[config.mk]
export PLATFORM = ihp-sg13g2
export DESIGN_NAME = decoder_seq
export DESIGN_NICKNAME = d
export VERILOG_FILES = /design/src/rtl/decoder_seq.sv
export SDC_FILE = /design/constraint.sdc
export NUM_CORES = 1
export LEC_CHECK = 0
export CAP_MARGIN = 20
export CORE_UTILIZATION = 35
export DETAILED_ROUTE_END_ITERATION = 10
export DONT_BUFFER_PORTS = 1
export GPL_TIMING_DRIVEN = 0
export PLACE_DENSITY_LB_ADDON = 0.2
export SLEW_MARGIN = 20
export SYNTH_ARGS = -nofsm -noshare
export SYNTH_HDL_FRONTEND = slang
export SYNTH_SLANG_ARGS = --single-unit
[constraint.sdc]
create_clock -name clk -period 1.8 [get_ports clk]
set_clock_uncertainty 0.05 [all_clocks]
set_input_delay 0.27 -clock clk [delete_from_list [all_inputs] [get_ports clk]]
set_output_delay 0.27 -clock clk [all_outputs]
set_load 0.1 [all_outputs]
[src/rtl/decoder_seq.sv]
// Registered binary-to-one-hot decoder with valid/ready commands and a sweep mode.
// Optional feature macro: DECODER_SEQ_RANGE_ERR_EN (err pulse on out-of-range select).
module decoder_seq #(
  parameter int SEL_W   = 3,
  parameter int NUM_OUT = 8,
  parameter int DWELL_W = 8
) (
  input  logic               clk,
  input  logic               rst_n,
  input  logic               in_valid,
  output logic               in_ready,
  input  logic [SEL_W-1:0]   in_sel,
  input  logic               in_mode,
  input  logic [DWELL_W-1:0] in_dwell,
  input  logic               abort,
  output logic [NUM_OUT-1:0] y,
  output logic               y_valid,
  output logic               busy,
  output logic               err
);

  // state  | meaning
  // IDLE   | no line driven, ready for a command
  // STATIC | one line held until the next command or abort
  // SWEEP  | walking the line across all outputs, commands blocked
  typedef enum logic [1:0] {IDLE, STATIC, SWEEP} state_t;

  state_t             state, state_nxt;
  logic [SEL_W-1:0]   idx, idx_nxt;
  logic [SEL_W-1:0]   left, left_nxt;
  logic [DWELL_W-1:0] cnt, cnt_nxt;
  logic [DWELL_W-1:0] rld, rld_nxt;
  logic [NUM_OUT-1:0] y_nxt;
  logic               err_nxt;
  logic               accept;
  logic               sel_oor;

  assign accept  = in_valid && in_ready;
  assign sel_oor = {1'b0, in_sel} >= (SEL_W+1)'(NUM_OUT);

  always_ff @(posedge clk or negedge rst_n) begin
    if (!rst_n) begin
      state <= IDLE;
      idx   <= '0;
      left  <= '0;
      cnt   <= '0;
      rld   <= '0;
      y     <= '0;
      err   <= 1'b0;
    end else begin
      state <= state_nxt;
      idx   <= idx_nxt;
      left  <= left_nxt;
      cnt   <= cnt_nxt;
      rld   <= rld_nxt;
      y     <= y_nxt;
      err   <= err_nxt;
    end
  end

  always_comb begin
    state_nxt = state;
    idx_nxt   = idx;
    left_nxt  = left;
    cnt_nxt   = cnt;
    rld_nxt   = rld;
    err_nxt   = 1'b0;
    if (abort) begin
      state_nxt = IDLE;
    end else begin
      case (state)
        SWEEP: begin
          if (cnt == '0) begin
            // left counts positions still to visit after the current one
            if (left == '0) begin
              state_nxt = IDLE;
            end else begin
              idx_nxt  = (idx == SEL_W'(NUM_OUT-1)) ? '0 : idx + SEL_W'(1);
              cnt_nxt  = rld;
              left_nxt = left - SEL_W'(1);
            end
          end else begin
            cnt_nxt = cnt - DWELL_W'(1);
          end
        end
        default: begin
          if (accept) begin
            if (sel_oor) begin
              state_nxt = IDLE;
`ifdef DECODER_SEQ_RANGE_ERR_EN
              err_nxt   = 1'b1;
`endif
            end else if (in_mode) begin
              state_nxt = SWEEP;
              idx_nxt   = in_sel;
              cnt_nxt   = in_dwell;
              rld_nxt   = in_dwell;
              left_nxt  = SEL_W'(NUM_OUT-1);
            end else begin
              state_nxt = STATIC;
              idx_nxt   = in_sel;
            end
          end
        end
      endcase
    end
    y_nxt = (state_nxt == IDLE) ? '0 : ({{(NUM_OUT-1){1'b0}}, 1'b1} << idx_nxt);
  end

  always_comb begin
    in_ready = !abort && (state != SWEEP);
    y_valid  = (state != IDLE);
    busy     = (state == SWEEP);
  end

endmodule
[ihp-sg13g2_excerpts/config.mk]
# From ihp-sg13g2/config.mk (excerpt)
# The design's config.mk overrides what is set with ?=.
export DONT_USE_CELLS += \
sg13g2_lgcp_1 \
sg13g2_sighold \
sg13g2_slgcp_1 \
sg13g2_dfrbp_2
export IO_PLACER_V ?= Metal2
export IO_PLACER_H ?= Metal3
export CORE_MARGIN ?= 17.5
export PLACE_DENSITY ?= 0.65
export MIN_ROUTING_LAYER    ?= Metal2
export MAX_ROUTING_LAYER    ?= Metal5
[ihp-sg13g2_excerpts/tech.lef]
# From ihp-sg13g2/lef/sg13g2_tech.lef (excerpt)
LAYER Metal1
  TYPE ROUTING ;
  DIRECTION HORIZONTAL ;
  PITCH 0.42 ;
  WIDTH 0.16 ;
END Metal1
LAYER Metal2
  TYPE ROUTING ;
  DIRECTION VERTICAL ;
  PITCH 0.48 ;
  WIDTH 0.20 ;
END Metal2
LAYER Metal3
  TYPE ROUTING ;
  DIRECTION HORIZONTAL ;
  PITCH 0.42 ;
  WIDTH 0.20 ;
END Metal3
LAYER Metal4
  TYPE ROUTING ;
  DIRECTION VERTICAL ;
  PITCH 0.48 ;
  WIDTH 0.20 ;
END Metal4
LAYER Metal5
  TYPE ROUTING ;
  DIRECTION HORIZONTAL ;
  PITCH 0.42 ;
  WIDTH 0.20 ;
END Metal5
# From ihp-sg13g2/lef/sg13g2_stdcell.lef (excerpt)
SITE CoreSite
  CLASS CORE ;
  SIZE 0.48 BY 3.78 ;
END CoreSite
[ihp-sg13g2_excerpts/setRC.tcl]
# From ihp-sg13g2/setRC.tcl (excerpt)
# Resistance in kohm and capacitance in pF, per um of wire. Final timing uses extracted values instead.
set_layer_rc -layer Metal2 -resistance 2.53519E-03 -capacitance 1.69121E-04
set_layer_rc -layer Metal3 -resistance 1.54329E-03 -capacitance 1.82832E-04
set_layer_rc -layer Metal4 -resistance 6.31424E-04 -capacitance 1.66454E-04
set_layer_rc -layer Metal5 -resistance 6.84051E-04 -capacitance 8.57431E-05
set_wire_rc -signal -resistance 2.07259E-03 -capacitance 1.73072E-04
set_wire_rc -clock -resistance 2.48603E-03 -capacitance 1.44812E-04
[ihp-sg13g2_excerpts/cells.lib]
/* An excerpt, not the whole library; the values are those that the flow read. It holds, for a
   selection of cell families, the type with the most instances after synthesis of the first run.
   Some cells of the worst setup path after layout of the first run are included. Some of that
   path's arcs have their delay table, in full. Of an arc's conditions, only those that set its
   delay on the path are kept. Other cells, attributes and tables are omitted. */
/* ihp-sg13g2/lib/sg13g2_stdcell_typ_1p20V_25C.lib */
library (sg13g2_stdcell_typ_1p20V_25C) {
  delay_model : table_lookup;
  capacitive_load_unit (1,pf);
  leakage_power_unit : "1pW";
  time_unit : "1ns";
  voltage_unit : "1V";
  nom_temperature : 25;
  nom_voltage : 1.2;
  operating_conditions (sg13g2_stdcell_typ_1p20V_25C) {
    process : 1;
    temperature : 25;
    voltage : 1.2;
  }
  lu_table_template (TIMING_DELAY_7x7ds1) {
    variable_1 : input_net_transition;
    variable_2 : total_output_net_capacitance;
  }
  cell (sg13g2_a221oi_1) {
    area : 14.5152;
    pin (Y) {
      direction : "output";
      function : "!((A1*A2)+(B1*B2)+C1)";
      max_capacitance : 0.3;
      timing () {
        related_pin : "A1";
        timing_sense : negative_unate;
        timing_type : combinational;
        when : "(A2 * !B1 * !B2 * !C1)";
        cell_fall (TIMING_DELAY_7x7ds1) {
          index_1 ("0.0186, 0.0966, 0.174, 0.3294, 0.6408, 1.263, 2.5074");
          index_2 ("0.001, 0.0234, 0.039, 0.0648, 0.108, 0.18, 0.3");
          values ( \
            "0.0513112, 0.151401, 0.216943, 0.323935, 0.502083, 0.797444, 1.28912", \
            "0.0874307, 0.193523, 0.25923, 0.36619, 0.54412, 0.839857, 1.33134", \
            "0.111719, 0.232021, 0.300224, 0.408135, 0.586031, 0.881494, 1.37388", \
            "0.147314, 0.294523, 0.372509, 0.488092, 0.669152, 0.964636, 1.45568", \
            "0.197578, 0.389442, 0.485829, 0.623048, 0.824796, 1.13196, 1.62447", \
            "0.264848, 0.524419, 0.650969, 0.827479, 1.07415, 1.42764, 1.95458", \
            "0.351872, 0.70733, 0.880998, 1.11602, 1.44133, 1.88687, 2.51316" \
          );
        }
      }
    }
    pin (A1) {
      direction : "input";
      capacitance : 0.00296655;
    }
    pin (A2) {
      direction : "input";
      capacitance : 0.00300247;
    }
    pin (B1) {
      direction : "input";
      capacitance : 0.00292453;
    }
    pin (B2) {
      direction : "input";
      capacitance : 0.00302059;
    }
    pin (C1) {
      direction : "input";
      capacitance : 0.0028559;
    }
  }
  cell (sg13g2_dfrbpq_1) {
    area : 48.9888;
    cell_leakage_power : 510.516;
    pin (Q) {
      direction : "output";
      function : "IQ";
      max_capacitance : 0.3;
    }
    pin (CLK) {
      direction : "input";
      capacitance : 0.00276968;
    }
    pin (D) {
      direction : "input";
      capacitance : 0.00141962;
    }
    pin (RESET_B) {
      direction : "input";
      capacitance : 0.00508666;
    }
    ff (IQ,IQN) {
      clear : "RESET_B'";
      clocked_on : "CLK";
      next_state : "D";
    }
  }
  cell (sg13g2_dfrbpq_2) {
    area : 50.8032;
    pin (Q) {
      direction : "output";
      function : "IQ";
      max_capacitance : 0.6;
      timing () {
        related_pin : "CLK";
        timing_sense : non_unate;
        timing_type : rising_edge;
        cell_rise (TIMING_DELAY_7x7ds1) {
          index_1 ("0.0186, 0.0966, 0.174, 0.3294, 0.6408, 1.263, 2.5074");
          index_2 ("0.001, 0.0468, 0.078, 0.1296, 0.216, 0.36, 0.6");
          values ( \
            "0.167479, 0.239245, 0.282804, 0.354412, 0.474129, 0.673521, 1.006", \
            "0.205028, 0.276785, 0.320311, 0.392013, 0.511729, 0.711206, 1.04357", \
            "0.230715, 0.302456, 0.345941, 0.417511, 0.537241, 0.736556, 1.0695", \
            "0.269105, 0.340814, 0.384362, 0.455974, 0.575667, 0.774967, 1.10725", \
            "0.3243, 0.396061, 0.439583, 0.511148, 0.630938, 0.830225, 1.16242", \
            "0.400433, 0.47233, 0.515871, 0.587529, 0.707205, 0.906748, 1.23883", \
            "0.502744, 0.575123, 0.618683, 0.690349, 0.810033, 1.00941, 1.34157" \
          );
        }
      }
    }
    pin (CLK) {
      direction : "input";
      capacitance : 0.00277906;
    }
    pin (D) {
      direction : "input";
      capacitance : 0.00142328;
    }
    pin (RESET_B) {
      direction : "input";
      capacitance : 0.00513072;
    }
    ff (IQ,IQN) {
      clear : "RESET_B'";
      clocked_on : "CLK";
      next_state : "D";
    }
  }
  cell (sg13g2_mux2_1) {
    area : 18.144;
    cell_leakage_power : 246.339;
    pin (X) {
      direction : "output";
      function : "(!S*A0)+(S*A1)";
      max_capacitance : 0.3;
    }
    pin (A0) {
      direction : "input";
      capacitance : 0.00278055;
    }
    pin (A1) {
      direction : "input";
      capacitance : 0.00288461;
    }
    pin (S) {
      direction : "input";
      capacitance : 0.00505031;
    }
  }
  cell (sg13g2_nor2_1) {
    area : 7.2576;
    cell_leakage_power : 82.9235;
    pin (Y) {
      direction : "output";
      function : "!(A+B)";
      max_capacitance : 0.3;
    }
    pin (A) {
      direction : "input";
      capacitance : 0.00304068;
    }
    pin (B) {
      direction : "input";
      capacitance : 0.00291906;
    }
  }
  cell (sg13g2_nor3_1) {
    area : 9.072;
    pin (Y) {
      direction : "output";
      function : "!(A+B+C)";
      max_capacitance : 0.3;
      timing () {
        related_pin : "C";
        timing_sense : negative_unate;
        timing_type : combinational;
        cell_fall (TIMING_DELAY_7x7ds1) {
          index_1 ("0.0186, 0.0966, 0.174, 0.3294, 0.6408, 1.263, 2.5074");
          index_2 ("0.001, 0.0234, 0.039, 0.0648, 0.108, 0.18, 0.3");
          values ( \
            "0.0238641, 0.073307, 0.106512, 0.161756, 0.253213, 0.406276, 0.661392", \
            "0.0474234, 0.119443, 0.155677, 0.211543, 0.303687, 0.456569, 0.71159", \
            "0.0598103, 0.153787, 0.196343, 0.257812, 0.352501, 0.50582, 0.760773", \
            "0.0751983, 0.2049, 0.259877, 0.334762, 0.441658, 0.601925, 0.857949", \
            "0.0941247, 0.279164, 0.354322, 0.453758, 0.587643, 0.774778, 1.05012", \
            "0.113784, 0.379457, 0.488376, 0.625412, 0.808695, 1.04882, 1.38001", \
            "0.127289, 0.50184, 0.662337, 0.86494, 1.12072, 1.45502, 1.88945" \
          );
        }
      }
    }
    pin (A) {
      direction : "input";
      capacitance : 0.00301098;
    }
    pin (B) {
      direction : "input";
      capacitance : 0.00302226;
    }
    pin (C) {
      direction : "input";
      capacitance : 0.00289876;
    }
  }
  cell (sg13g2_o21ai_1) {
    area : 9.072;
    cell_leakage_power : 126.64;
    pin (Y) {
      direction : "output";
      function : "!((A1+A2)*B1)";
      max_capacitance : 0.3;
    }
    pin (A1) {
      direction : "input";
      capacitance : 0.00337155;
    }
    pin (A2) {
      direction : "input";
      capacitance : 0.0033406;
    }
    pin (B1) {
      direction : "input";
      capacitance : 0.00320963;
    }
  }
}
# Yosys cells after proc, flatten, opt, wreduce, memory -nomap -nowiden
# Index checks and enable logic that the tools add are counted.
word_totals:
  regBits: 32
  latchBits: 0
  mem_bits_rw: 0
  romBits: 0
  mem_count: 0
classes:
  n_addsub: 3
  multipliers: 0
  div: 0
  magnitude_cmp: 0
  n_eq_ne: 6
  shift: 1
  muxes: 23
  bitwise_logic: 2
  n_reduce_logical: 12
op_table:
  columns: ["op", "n"]
  rows:
  - ["$mux W8", 6]
  - ["$mux W3", 11]
  - ["$mux W2", 6]
  - ["$logic_not A8 Y1", 1]
  - ["$reduce_and A4 Y1", 2]
  - ["$shl A1 B3 Y8 const A", 1]
  - ["$sub A8 B1 Y8 const B", 1]
  - ["$reduce_bool A2 Y1", 3]
  - ["$reduce_and A5 Y1", 1]
  - ["$ne A2 B2 Y1 const B", 2]
  - ["$add A3 B1 Y3 const B", 1]
  - ["$eq A3 B3 Y1 const B", 1]
  - ["$logic_not A3 Y1", 1]
  - ["$ne A3 B3 Y1 const B", 1]
  - ["$sub A3 B1 Y3 const B", 1]
  - ["$eq A2 B2 Y1 const B", 1]
  - ["$logic_and A1 B1 Y1", 2]
  - ["$logic_not A2 Y1", 1]
  - ["$ne A2 B1 Y1 const B", 1]
  - ["$not A1 Y1", 2]
  - ["$logic_not A1 Y1", 1]

# Depth between registers and ports, before layout
# Gate-level depths: netlist of the first run.
depth:
  depth_word: 8
  ltp_mapped: 9
  depth_no_buf: 7

# Worst setup path after synthesis of the first run
# No wires, ideal clock.
synth_timing:
  path_type: "flip-flop to flip-flop"
  start: "reg state[0]"
  end: "reg y[2]"
  setup_ps: 119
  t_arrival_ps: 1787
  t_required_ps: 1631
  slack_ps: -156
  stages_incl_launch_ff: 9
  period_less_slack_ps: 1956
  cell_sequence: "dfrbpq_1 -> nand2b_1 -> buf_2 -> inv_2 -> buf_4 -> nor2_1 -> a21oi_1 -> a221oi_1 -> and3_1"
synth_lines:
  columns: ["element", "line_no", "source"]
  rows:
  - ["from (decl)", "28", "state_t state, state_nxt;"]
  - ["from (signal assigned)", "51", "state <= state_nxt;"]
  - ["$eq A2 B2 Y1 *", null, null]
  - ["named net busy", "18", "output logic busy,"]
  - ["$mux W3 or $mux W2 (tied branches)", "71", "case (state)"]
  - ["$mux W3 or $mux W2 (tied branches)", "68", "if (abort) begin"]
  - ["$shl A1 B3 Y8 or $logic_not A2 Y1 (tied branches)", "107", "y_nxt = (state_nxt == IDLE) ? '0 : ({{(NUM_OUT-1){1'b0}}, 1'b1} << idx_nxt);"]
  - ["$mux W8 *", "107", null]
  - ["named net y_nxt[2]", "33", "logic [NUM_OUT-1:0] y_nxt;"]
  - ["to (signal assigned)", "56", "y <= y_nxt;"]
  - ["to (decl)", "16", "output logic [NUM_OUT-1:0] y,"]
# The timed path passes the listed nets; every way through them passes the cells marked *.
# A chain may end at the register's enable or synchronous reset.

# Worst setup path in the final report of the first run
layout_timing:
  start: "reg state[0]"
  end: "reg y[1]"
# Same word-level chain as after synthesis.

# The excerpt's cells in the synthesized netlist of the first run
synth_cell_usage:
  columns: ["cell_type", "n", "area_um2"]
  rows:
  - ["dfrbpq_1", 32, 1567.6]
  - ["o21ai_1", 23, 208.7]
  - ["nor2_1", 15, 108.9]
  - ["mux2_1", 11, 199.6]
  - ["nor3_1", 10, 90.7]
  - ["a221oi_1", 3, 43.5]
  - ["other types (27)", 79, 821.8]
  - ["all cells", 173, 3040.8]

# Worst setup path after layout of the first run, arc by arc
# With extracted wires. A load is pins plus wire; the timer also models wire resistance, so a delay can differ from the table's value at that load.
layout_launch:
  path_type: "flip-flop to flip-flop"
  launch_clock_arrival_ns: 0.2220
layout_arcs:
  columns: ["cell_type", "arc", "edges", "wire_delay_in_ns", "input_slew_ns", "fanout", "load_pF", "arc_delay_ns", "out_arrival_ns"]
  rows:
  - ["dfrbpq_2", "CLK -> Q", "rise -> rise", 0.0000, 0.0401, 4, 0.0132, 0.1968, 0.4189]
  - ["nand2b_1", "A_N -> Y", "rise -> rise", 0.0001, 0.0402, 1, 0.0112, 0.0911, 0.5101]
  - ["buf_8", "A -> X", "rise -> rise", 0.0002, 0.0647, 8, 0.0407, 0.0935, 0.6038]
  - ["inv_2", "A -> Y", "rise -> fall", 0.0010, 0.0342, 2, 0.0083, 0.0303, 0.6350]
  - ["buf_4", "A -> X", "fall -> fall", 0.0000, 0.0208, 3, 0.0306, 0.0838, 0.7189]
  - ["buf_16", "A -> X", "fall -> fall", 0.0005, 0.0368, 8, 0.1523, 0.0948, 0.8142]
  - ["nor2_2", "B -> Y", "fall -> rise", 0.0012, 0.0449, 3, 0.1154, 0.3762, 1.1917]
  - ["a221oi_1", "A1 -> Y", "rise -> fall", 0.0009, 0.4830, 2, 0.0083, 0.2272, 1.4199]
  - ["o21ai_1", "A1 -> Y", "fall -> rise", 0.0001, 0.1736, 1, 0.0051, 0.1451, 1.5650]
  - ["buf_2", "A -> X", "rise -> rise", 0.0000, 0.0982, 4, 0.0186, 0.1212, 1.6862]
  - ["nor3_1", "C -> Y", "rise -> fall", 0.0004, 0.0500, 1, 0.0022, 0.0364, 1.7230]
layout_capture:
  t_arrival_ns: 1.7230
  t_required_ns: 1.8494
  slack_ns: 0.1264

==> impl_metrics.toml, run 1 <==
[run_status]
outcome = "finished clean"

[grt]
grt_overflow = 0
track_usage_pct = 5.19
grt_max_degree = 33
grt_pass1_vias = 1351
grt_pass1_wl_microns = 9060
antenna_found_initial = 0

[timing]
period_needed_ns = 1.67
finalSetupTns_ns = 0
fanout_violations = 0
rsz0062_at_grt = "no"
whs_ns = 0.0962
tightestPinTransition_ns = 0.483
fin_crit_sh_pct = 93.0
slew_headroom_pct = 80.7
drv_slew = 0
finalSetupViolations = 0
hold_viol = 0
max_freq_mhz = 598

[setup_path]
r2r_slack_ns = 0.13
critPathBufInv = 5
r2r_cells = 10
cpPeakStageDelay_ns = 0.38
crit_fanout = 8
crit_chain = "nand2b_1, buf_8, inv_2, buf_4, buf_16, nor2_2, a221oi_1, o21ai_1, buf_2, nor3_1"
end_kind = "register"
arrival_ns = 1.72
path_class = "reg -> reg"
crit_required_ns = 1.85
start_kind = "register"
cpMaxStageDelayCell = "nor2_2"
r2r-end = "y[1]"
critPathTopFamily = "simple AND/OR/NAND/NOR gates"
rr_startpoint = "state[0]"

[layout]
layout.nets = 209
utilization_pct = 39.3
antenna_cells = 0
synthToLayoutAreaGrowth_pct = 8.65
drive_gt1_share_pct = 15.7
fin_area_sq_um = 3300

[clock_tree]
clkTransAtPathRegs_ns = 0.04
cts_buffers = 9
cts_num_sinks = 32
cts_tree = "done"
cts_root_buf = "buf_4"
cts.path.max_buffers = 2
htree_levels = 3
insertion_delay_ns = 0.22
cts_hold_buf = 0

[logic_synthesis]
yosys.cell_count.top_type = "dfrbpq_1"
netlist_area_sq_um = 3040
synth_seq_cells = 32
netlist_top_cells_count = "dfrbpq_1 (32), o21ai_1 (23), nor2_1 (15)"
yosysSeqAreaShare_pct = 51.6
ys.flop_type = "dfrbpq_1"
synth_cells = 173
synthTopCellsByArea = "dfrbpq_1 (52%), o21ai_1 (6.9%), mux2_1 (6.6%)"
ys_types = 33
yosysTopAreaCellShare_pct = 51.6
yosysTopAreaCell = "dfrbpq_1"
ys_warn_count = 1
synth_area_per_cell_sq_um = 17.6
syn-num-nets = 189

[placement]
place_area_sq_um = 3090
port_buffers = 0
place_hpwl_microns = 4220
place.gp.congestion = 0.480

[die]
start_util_pct = 36.2
num_io_pins = 28
dieArea_sq_um = 16400
rows = 24
tapCellCount = 0
die_h_microns = 128
fp.coreArea_sq_um = 8400
dieWidth_microns = 128

[routing]
drc = 0
drtAntennaViolNets = 0
dr.first_iter.drc_count = 116
drt_wl_total_microns = 5810
drtPass1Iterations = 4
avgViaCountPerCell = 6.95
drt-wirelength-per-cell_microns = 30.4
vias = 1328

[power]
powerDensity_nw_per_um2 = 566
peakVddDrop_mv = 5.73
p_leak_nw = 332

[flow_run]
cap_violations = 0

[hold_path]
hold_class = "in -> async"
## routing by layer
layer	routed length, microns	track usage (%)
Metal5	0	0
Metal4	226	0
Metal3	2620	8.48
Metal2	2970	12.8
## power breakdown
part / internal (mW) / total, mW / switching (mW)
Sequential: 1.12 / 1.24 / 0.121
Clock: 0.182 / 0.347 / 0.164
Combinational: 0.124 / 0.282 / 0.158
## kinds of logic after synthesis
group	Yosys count	share of synthesized area, %
multiplexers	11	6.56
XOR/XNOR	1	0.477
AND/OR/NAND/NOR	69	22.8
other	1	0.239
flip-flops	32	51.6
buffers and inverters	15	3.94
AO/OA/AOI/OAI	44	14.4
## worst reg2reg max path: stages (launching register included)
cell and delay, ns:
dfrbpq_2 0.20, nand2b_1 0.09, buf_8 0.09, inv_2 0.03, buf_4 0.08, buf_16 0.10
nor2_2 0.38, a221oi_1 0.23, o21ai_1 0.15, buf_2 0.12, nor3_1 0.04
## layout by cell type (no fill, tap or decap), types with 4 or more instances in the layout
| cell | n |
|---|---|
| a21oi_1 | 9 |
| nor3_1 | 10 |
| and2_1 | 6 |
| buf_1 | 10 |
| nor2_1 | 14 |
| nor4_1 | 4 |
| a22oi_1 | 4 |
| dfrbpq_1 | 31 |
| nand2_1 | 8 |
| inv_1 | 4 |
| and3_1 | 5 |
| mux2_1 | 11 |
| buf_4 | 11 |
| o21ai_1 | 23 |
## worst max path at each step
stage	slack [ns]	startpoint	cells after the start	to
after detailed placement	-0.52	state[1]	11	cnt[2]
after global placement	0.02	state[0]	8	y[7]
after global routing	0.006	state[0]	10	y[3]
after floorplan	0.20	state[0]	8	y[2]
after CTS	0.05	state[0]	10	y[7]
final	0.13	state[0]	10	y[1]
## state kept, by name, indices dropped and copies added (netlist names)
signal and cells:
state 2, left 3, idx 3, rld 8, cnt 8, y 8
## area by class of cell
cell class / count / area (sq um)
clock buffer: 9 / 131
sequential: 32 / 1570
buffer: 8 / 90.7
tie: 1 / 7.26
multi-input combinational: 125 / 1360
timing repair buffer: 9 / 107
inverter: 7 / 43.5
fill: 538 / 5100
## metrics by stage
| stage | setup slack, ns | std cells | power [mW] |
|---|---|---|---|
| after floorplan | 0.204 | 173 | 1.45 |
| after global placement | 0.0239 | 173 | 1.50 |
| after detailed placement | -0.522 | 179 | 1.52 |
| after CTS | 0.0505 | 190 | 1.88 |
| after global routing | 0.00626 | 191 | 1.95 |
| final | 0.126 | 191 | 1.87 |
## what timing repair did
action | CTS | global route
pin swaps | 4 | 4
hold endpoints to repair | 0 | 0
resized for setup | 4 | 4
endpoints found under the setup margin | 19 | 8
setup buffers | 2 | 1
(Power assumes the default switching activity.)
==> run 2: changes to the inputs <==
ABC_AREA = 1   (was unset)
==> run 2 against run 1 <==
Net effect:
- the run now ends with setup timing unresolved
- first-iteration DRC count fell by 62%
- total power increased by 15%
- non-clock buffer count increased by 9
- register-to-register slack worse by 0.35 ns
- clock power decreased by 2%
- cell count is 17% higher
- synthesized cell count up 12%
- hold slack better by 0.0065 ns
- sequential share of layout area is 2.9 points lower
- combinational power increased by 69%
- global-route usage is 0.20 points lower
- fmax shrank 17%
- largest cell class unchanged
==> impl_metrics.toml, run 2 <==
[run_status]
outcome = "finished, violations left"
violations = "setup timing"

[die]
start_util_pct = 36.2
fp.coreArea_sq_um = 8400
rows = 24
die_h_microns = 128
dieWidth_microns = 128
tapCellCount = 0
num_io_pins = 28
dieArea_sq_um = 16400

[layout]
final_common_cell = "dfrbpq_1"
synthToLayoutAreaGrowth_pct = 15.7
fin_area_sq_um = 3520
n_fill_cell = 534
layout.nets = 242
ff_latch_area_sq_um = 1570
mostFrequentLayoutCells = "dfrbpq_1 (31), nand2_1 (28), inv_1 (21)"
drive_gt1_share_pct = 24.6
top_regs = "cnt (8), rld (8), y (8)"
antenna_cells = 0
multi_input_area_sq_um = 1290

[timing]
finalSetupTns_ns = -2.81
fin_crit_sh_pct = 112
hold_viol = 0
fanout_violations = 0
max_freq_mhz = 494
tightestPinTransition_ns = 0.606
timing.final.ws_setup_ns = -0.224
finalSetupViolations = 26
period_needed_ns = 2.02
rsz0062_at_grt = "yes"
drv_slew = 0
slew_headroom_pct = 75.8

[routing]
wl_metal3_microns = 2600
drtAntennaViolNets = 0
drt_wl_total_microns = 5380
drtPass1Iterations = 4
dr.first_iter.drc_count = 44
vias = 1308
drt-wirelength-per-cell_microns = 24.0
wl_metal2_microns = 2680
drc = 0
wl_metal4_microns = 94
avgViaCountPerCell = 5.84

[power]
powerDensity_nw_per_um2 = 609
p_leak_nw = 321
peakVddDrop_mv = 7.62

[logic_synthesis]
synth_seq_cells = 32
synth_area_per_cell_sq_um = 15.8
ys_types = 28
synth_cells = 193
netlist_area_sq_um = 3040
yosys.cell_count.top_type = "dfrbpq_1"
yosysTopAreaCell = "dfrbpq_1"
yosysSeqAreaShare_pct = 51.6
synthTopCellsByArea = "dfrbpq_1 (52%), nand2_1 (7.4%), o21ai_1 (5.1%)"
ys_warn_count = 1
yosysTopAreaCellShare_pct = 51.6
netlist_top_cells_count = "dfrbpq_1 (32), nand2_1 (31), inv_1 (23)"
syn-num-nets = 209
ys.flop_type = "dfrbpq_1"

[clock_tree]
htree_levels = 3
cts_hold_buf = 0
cts.path.max_buffers = 2
cts_num_sinks = 32
cts_buffers = 9
cts_root_buf = "buf_4"
cts_tree = "done"
insertion_delay_ns = 0.22
clkTransAtPathRegs_ns = 0.04

[placement]
place_area_sq_um = 3100
place_hpwl_microns = 3860
place.gp.congestion = 0.512
port_buffers = 0

[grt]
grt_max_degree = 33
grt_pass1_vias = 1388
grt_overflow = 0
track_usage_pct = 4.99
antenna_found_initial = 0
grt_pass1_wl_microns = 8560

[setup_path]
crit_fanout = 8
crit_required_ns = 1.85
path_class = "reg -> reg"
start_kind = "register"
arrival_ns = 2.07
r2r_slack_ns = -0.22
end_kind = "register"

[hold_path]
hold_class = "in -> async"

[flow_run]
cap_violations = 0
-- run 2: metrics by stage --
| stage | instances | worst slack [ns] | power [mW] | util, % | hold WS (ns) |
|---|---|---|---|---|---|
| 3_5_place_dp | 197 | -0.503 | 1.76 | 36.8 | 0.233 |
| 6_report | 224 | -0.224 | 2.14 | 41.9 | 0.103 |
| 2_1_floorplan | 193 | -0.0148 | 1.68 | - | 0.218 |
| 4_1_cts | 221 | -0.200 | 2.14 | 40.5 | 0.113 |
| 3_3_place_gp | 193 | -0.256 | 1.76 | 36.5 | 0.228 |
| 5_1_grt | 224 | -0.342 | 2.25 | 41.9 | 0.0987 |
-- run 2: power breakdown --
group	total [mW]	switching, mW	internal, mW
registers	1.33	0.127	1.20
logic	0.476	0.274	0.202
clock network	0.341	0.159	0.182
-- run 2: layout make-up --
cell class | count | area share (%)
Buffer | 4 | 1.34
Clock buffer | 9 | 3.71
Inverter | 28 | 5.00
Multi-Input combinational cell | 128 | 36.6
Sequential cell | 32 | 44.6
Tie cell | 1 | 0.206
Timing Repair Buffer | 22 | 8.51
-- run 2: worst max-delay path, cell delays in order, from the launching register on --
cell	delay, ns
dfrbpq_1	0.18
inv_2	0.03
nor2_2	0.45
nor2_2	0.41
nand2_2	0.10
inv_4	0.04
nand2_2	0.05
buf_8	0.08
buf_16	0.07
inv_4	0.02
nor3_2	0.07
nand2b_2	0.12
nand3_1	0.08
buf_4	0.10
nor2b_1	0.05
-- run 2: repair_timing --
action,CTS,global route
pin swaps,9,3
setup endpoints to repair,30,32
gates resized for setup,10,16
setup buffers,18,6
-- run 2: kinds of logic after synthesis --
logic type	synth area share [%]
buffers and inverters	6.68
multiplexers	4.83
AND/OR/NAND/NOR	24.0
AO/OA/AOI/OAI	12.2
flip-flops	51.6
other	0.239
XOR/XNOR	0.477
-- run 2: final timing paths --
check                           depth (start not counted)  endpoint        start
max in group asynchronous                               0    cnt[2]        rst_n
worst min-delay path                                    0    cnt[3]        rst_n
worst max-delay path                                   14      y[1]     state[1]
worst max register to register                         14      y[1]     state[1]
min in group clk                                        1    rld[1]  in_dwell[1]
worst min register to register                          2    cnt[7]       cnt[7]
-- run 2: metal layers --
layer	track usage, %	up-vias	share of wire, %
Metal5	0	-	0
Metal4	0	0	1.7
Metal3	8.77	14	48
Metal2	11.4	575	50
Metal1	-	719	-
==> run 3: changes to the inputs <==
CELL_PAD_IN_SITES_DETAIL_PLACEMENT = 2   (was unset)
CELL_PAD_IN_SITES_GLOBAL_PLACEMENT = 2   (was unset)
==> run 3 against run 2 <==
Net effect:
- the run still ends with setup timing unresolved
- fmax shrank 2.4%
- hold slack lost 0.011 ns
- critical path type unchanged
- register-to-register slack lost 0.05 ns
- total power up 2.1%
- global-route usage rose by 1.1 points
- sequential power barely moved
- non-clock buffer count up 8
- first-iteration DRC count is 27% higher
- cell count is 3.6% higher
==> impl_metrics.toml, run 3 (synthesis results as in run 2) <==
[clock_tree]
cts_hold_buf = 0
cts_tree = "done"
cts_root_buf = "buf_4"
htree_levels = 3
cts_num_sinks = 32
insertion_delay_ns = 0.23
cts_buffers = 9
cts.path.max_buffers = 2
clkTransAtPathRegs_ns = 0.04

[grt]
grt_pass1_wl_microns = 10600
grt_overflow = 0
grt_pass1_vias = 1536
grt_max_degree = 33
track_usage_pct = 6.09
antenna_found_initial = 0

[timing]
fin_crit_sh_pct = 115
tightestPinTransition_ns = 0.603
drv_slew = 0
slew_headroom_pct = 76.0
fanout_violations = 0
timing.final.ws_setup_ns = -0.273
finalSetupViolations = 32
hold_viol = 0
rsz0062_at_grt = "yes"
max_freq_mhz = 482
finalSetupTns_ns = -5.51
whs_ns = 0.0912
period_needed_ns = 2.07

[hold_path]
hold_class = "in -> async"

[die]
rows = 24
dieArea_sq_um = 16400
fp.coreArea_sq_um = 8400
num_io_pins = 28
die_h_microns = 128
dieWidth_microns = 128
tapCellCount = 0
start_util_pct = 36.2

[routing]
drtAntennaViolNets = 0
drtPass1Iterations = 4
drc = 0
wl_metal4_microns = 70
drt_wl_total_microns = 6670
wl_metal2_microns = 3880
avgViaCountPerCell = 6.07
drt-wirelength-per-cell_microns = 28.8
wl_metal3_microns = 2710
dr.first_iter.drc_count = 56
vias = 1408

[setup_path]
path_class = "reg -> reg"
crit_fanout = 8
start_kind = "register"
r2r-end = "y[0]"
rr_startpoint = "state[1]"
end_kind = "register"
r2r_cells = 14
arrival_ns = 2.13
r2r_slack_ns = -0.27
startpoint = "state[1]"
cp-endpoint = "y[0]"
crit_required_ns = 1.85

[layout]
post_layout_nonfiller_instances = 232
drive_gt1_share_pct = 22.4
synthToLayoutAreaGrowth_pct = 17.7
mostFrequentLayoutCells = "dfrbpq_1 (32), nand2_1 (30), buf_1 (24)"
antenna_cells = 0
final_common_cell = "dfrbpq_1"
top_regs = "cnt (8), rld (8), y (8)"
layout.nets = 250
fin_area_sq_um = 3580

[run_status]
outcome = "finished, violations left"
violations = "setup timing"

[placement]
place.gp.congestion = 0.500
place_inst = 197
dp_slack_ns = -0.619
place_area_sq_um = 3100
port_buffers = 0
place_hpwl_microns = 4780

[power]
p_leak_nw = 314
peakVddDrop_mv = 5.29
powerDensity_nw_per_um2 = 612

[flow_run]
cap_violations = 0
## run 3: cell types whose count changed in the layout (fill, tap and decap cells not counted), moves of 2 or more
cell	previous run	this run
nand2_1	28	30
buf_1	14	24
nand2_2	9	7
buf_2	5	3
## run 3: worst min-delay path by stage
| stage | from | end | slack [ns] |
|---|---|---|---|
| floorplan | cnt[3] | cnt[3] | 0.22 |
| global placement | cnt[3] | cnt[3] | 0.23 |
| detailed placement | cnt[3] | cnt[3] | 0.23 |
| CTS | rst_n | idx[2] | 0.1 |
| global route | rst_n | idx[2] | 0.08 |
| finish | rst_n | state[1] | 0.09 |
## run 3: worst max-delay path, stage by stage, from the launching register on
cell and delay (ns):
dfrbpq_1 0.19, inv_2 0.04, nor2_2 0.46, nor2_2 0.42, nand2_2 0.12, inv_4 0.05, nand2_2 0.05, buf_8 0.08
buf_16 0.07, inv_8 0.02, nor3_2 0.07, nand2b_2 0.12, nand3_1 0.08, buf_4 0.10, nor2b_1 0.05
## run 3: through the flow
stage                     total power, mW  utilization, %
after CTS                            2.18            42.0
after global routing                 2.30            42.6
after floorplan                      1.68               -
final                                2.19            42.6
after global placement               1.75            36.5
after detailed placement             1.79            36.8
## run 3: area by class of cell
cell class | instances | area (sq um)
Buffer | 4 | 47.2
Clock buffer | 9 | 131
Fill cell | 569 | 4830
Inverter | 28 | 185
Multi-Input combinational cell | 128 | 1290
Sequential cell | 32 | 1570
Tie cell | 1 | 7.26
Timing Repair Buffer | 30 | 354
## run 3: per-layer routing
metal	up-vias	track usage, %	share of wire [%]
Metal5	-	0	0
Metal1	738	-	-
Metal4	0	0	1.0
Metal2	654	16.2	58
Metal3	16	8.99	41
## run 3: power breakdown
group	internal [mW]	switching, mW
Combinational	0.208	0.298
Clock	0.182	0.169
Sequential	1.20	0.133
Total	1.59	0.599
## run 3: what timing repair did
action	CTS	global route
resized for setup	16	11
setup endpoints to repair	30	33
setup buffers	27	5
pin swaps	6	5
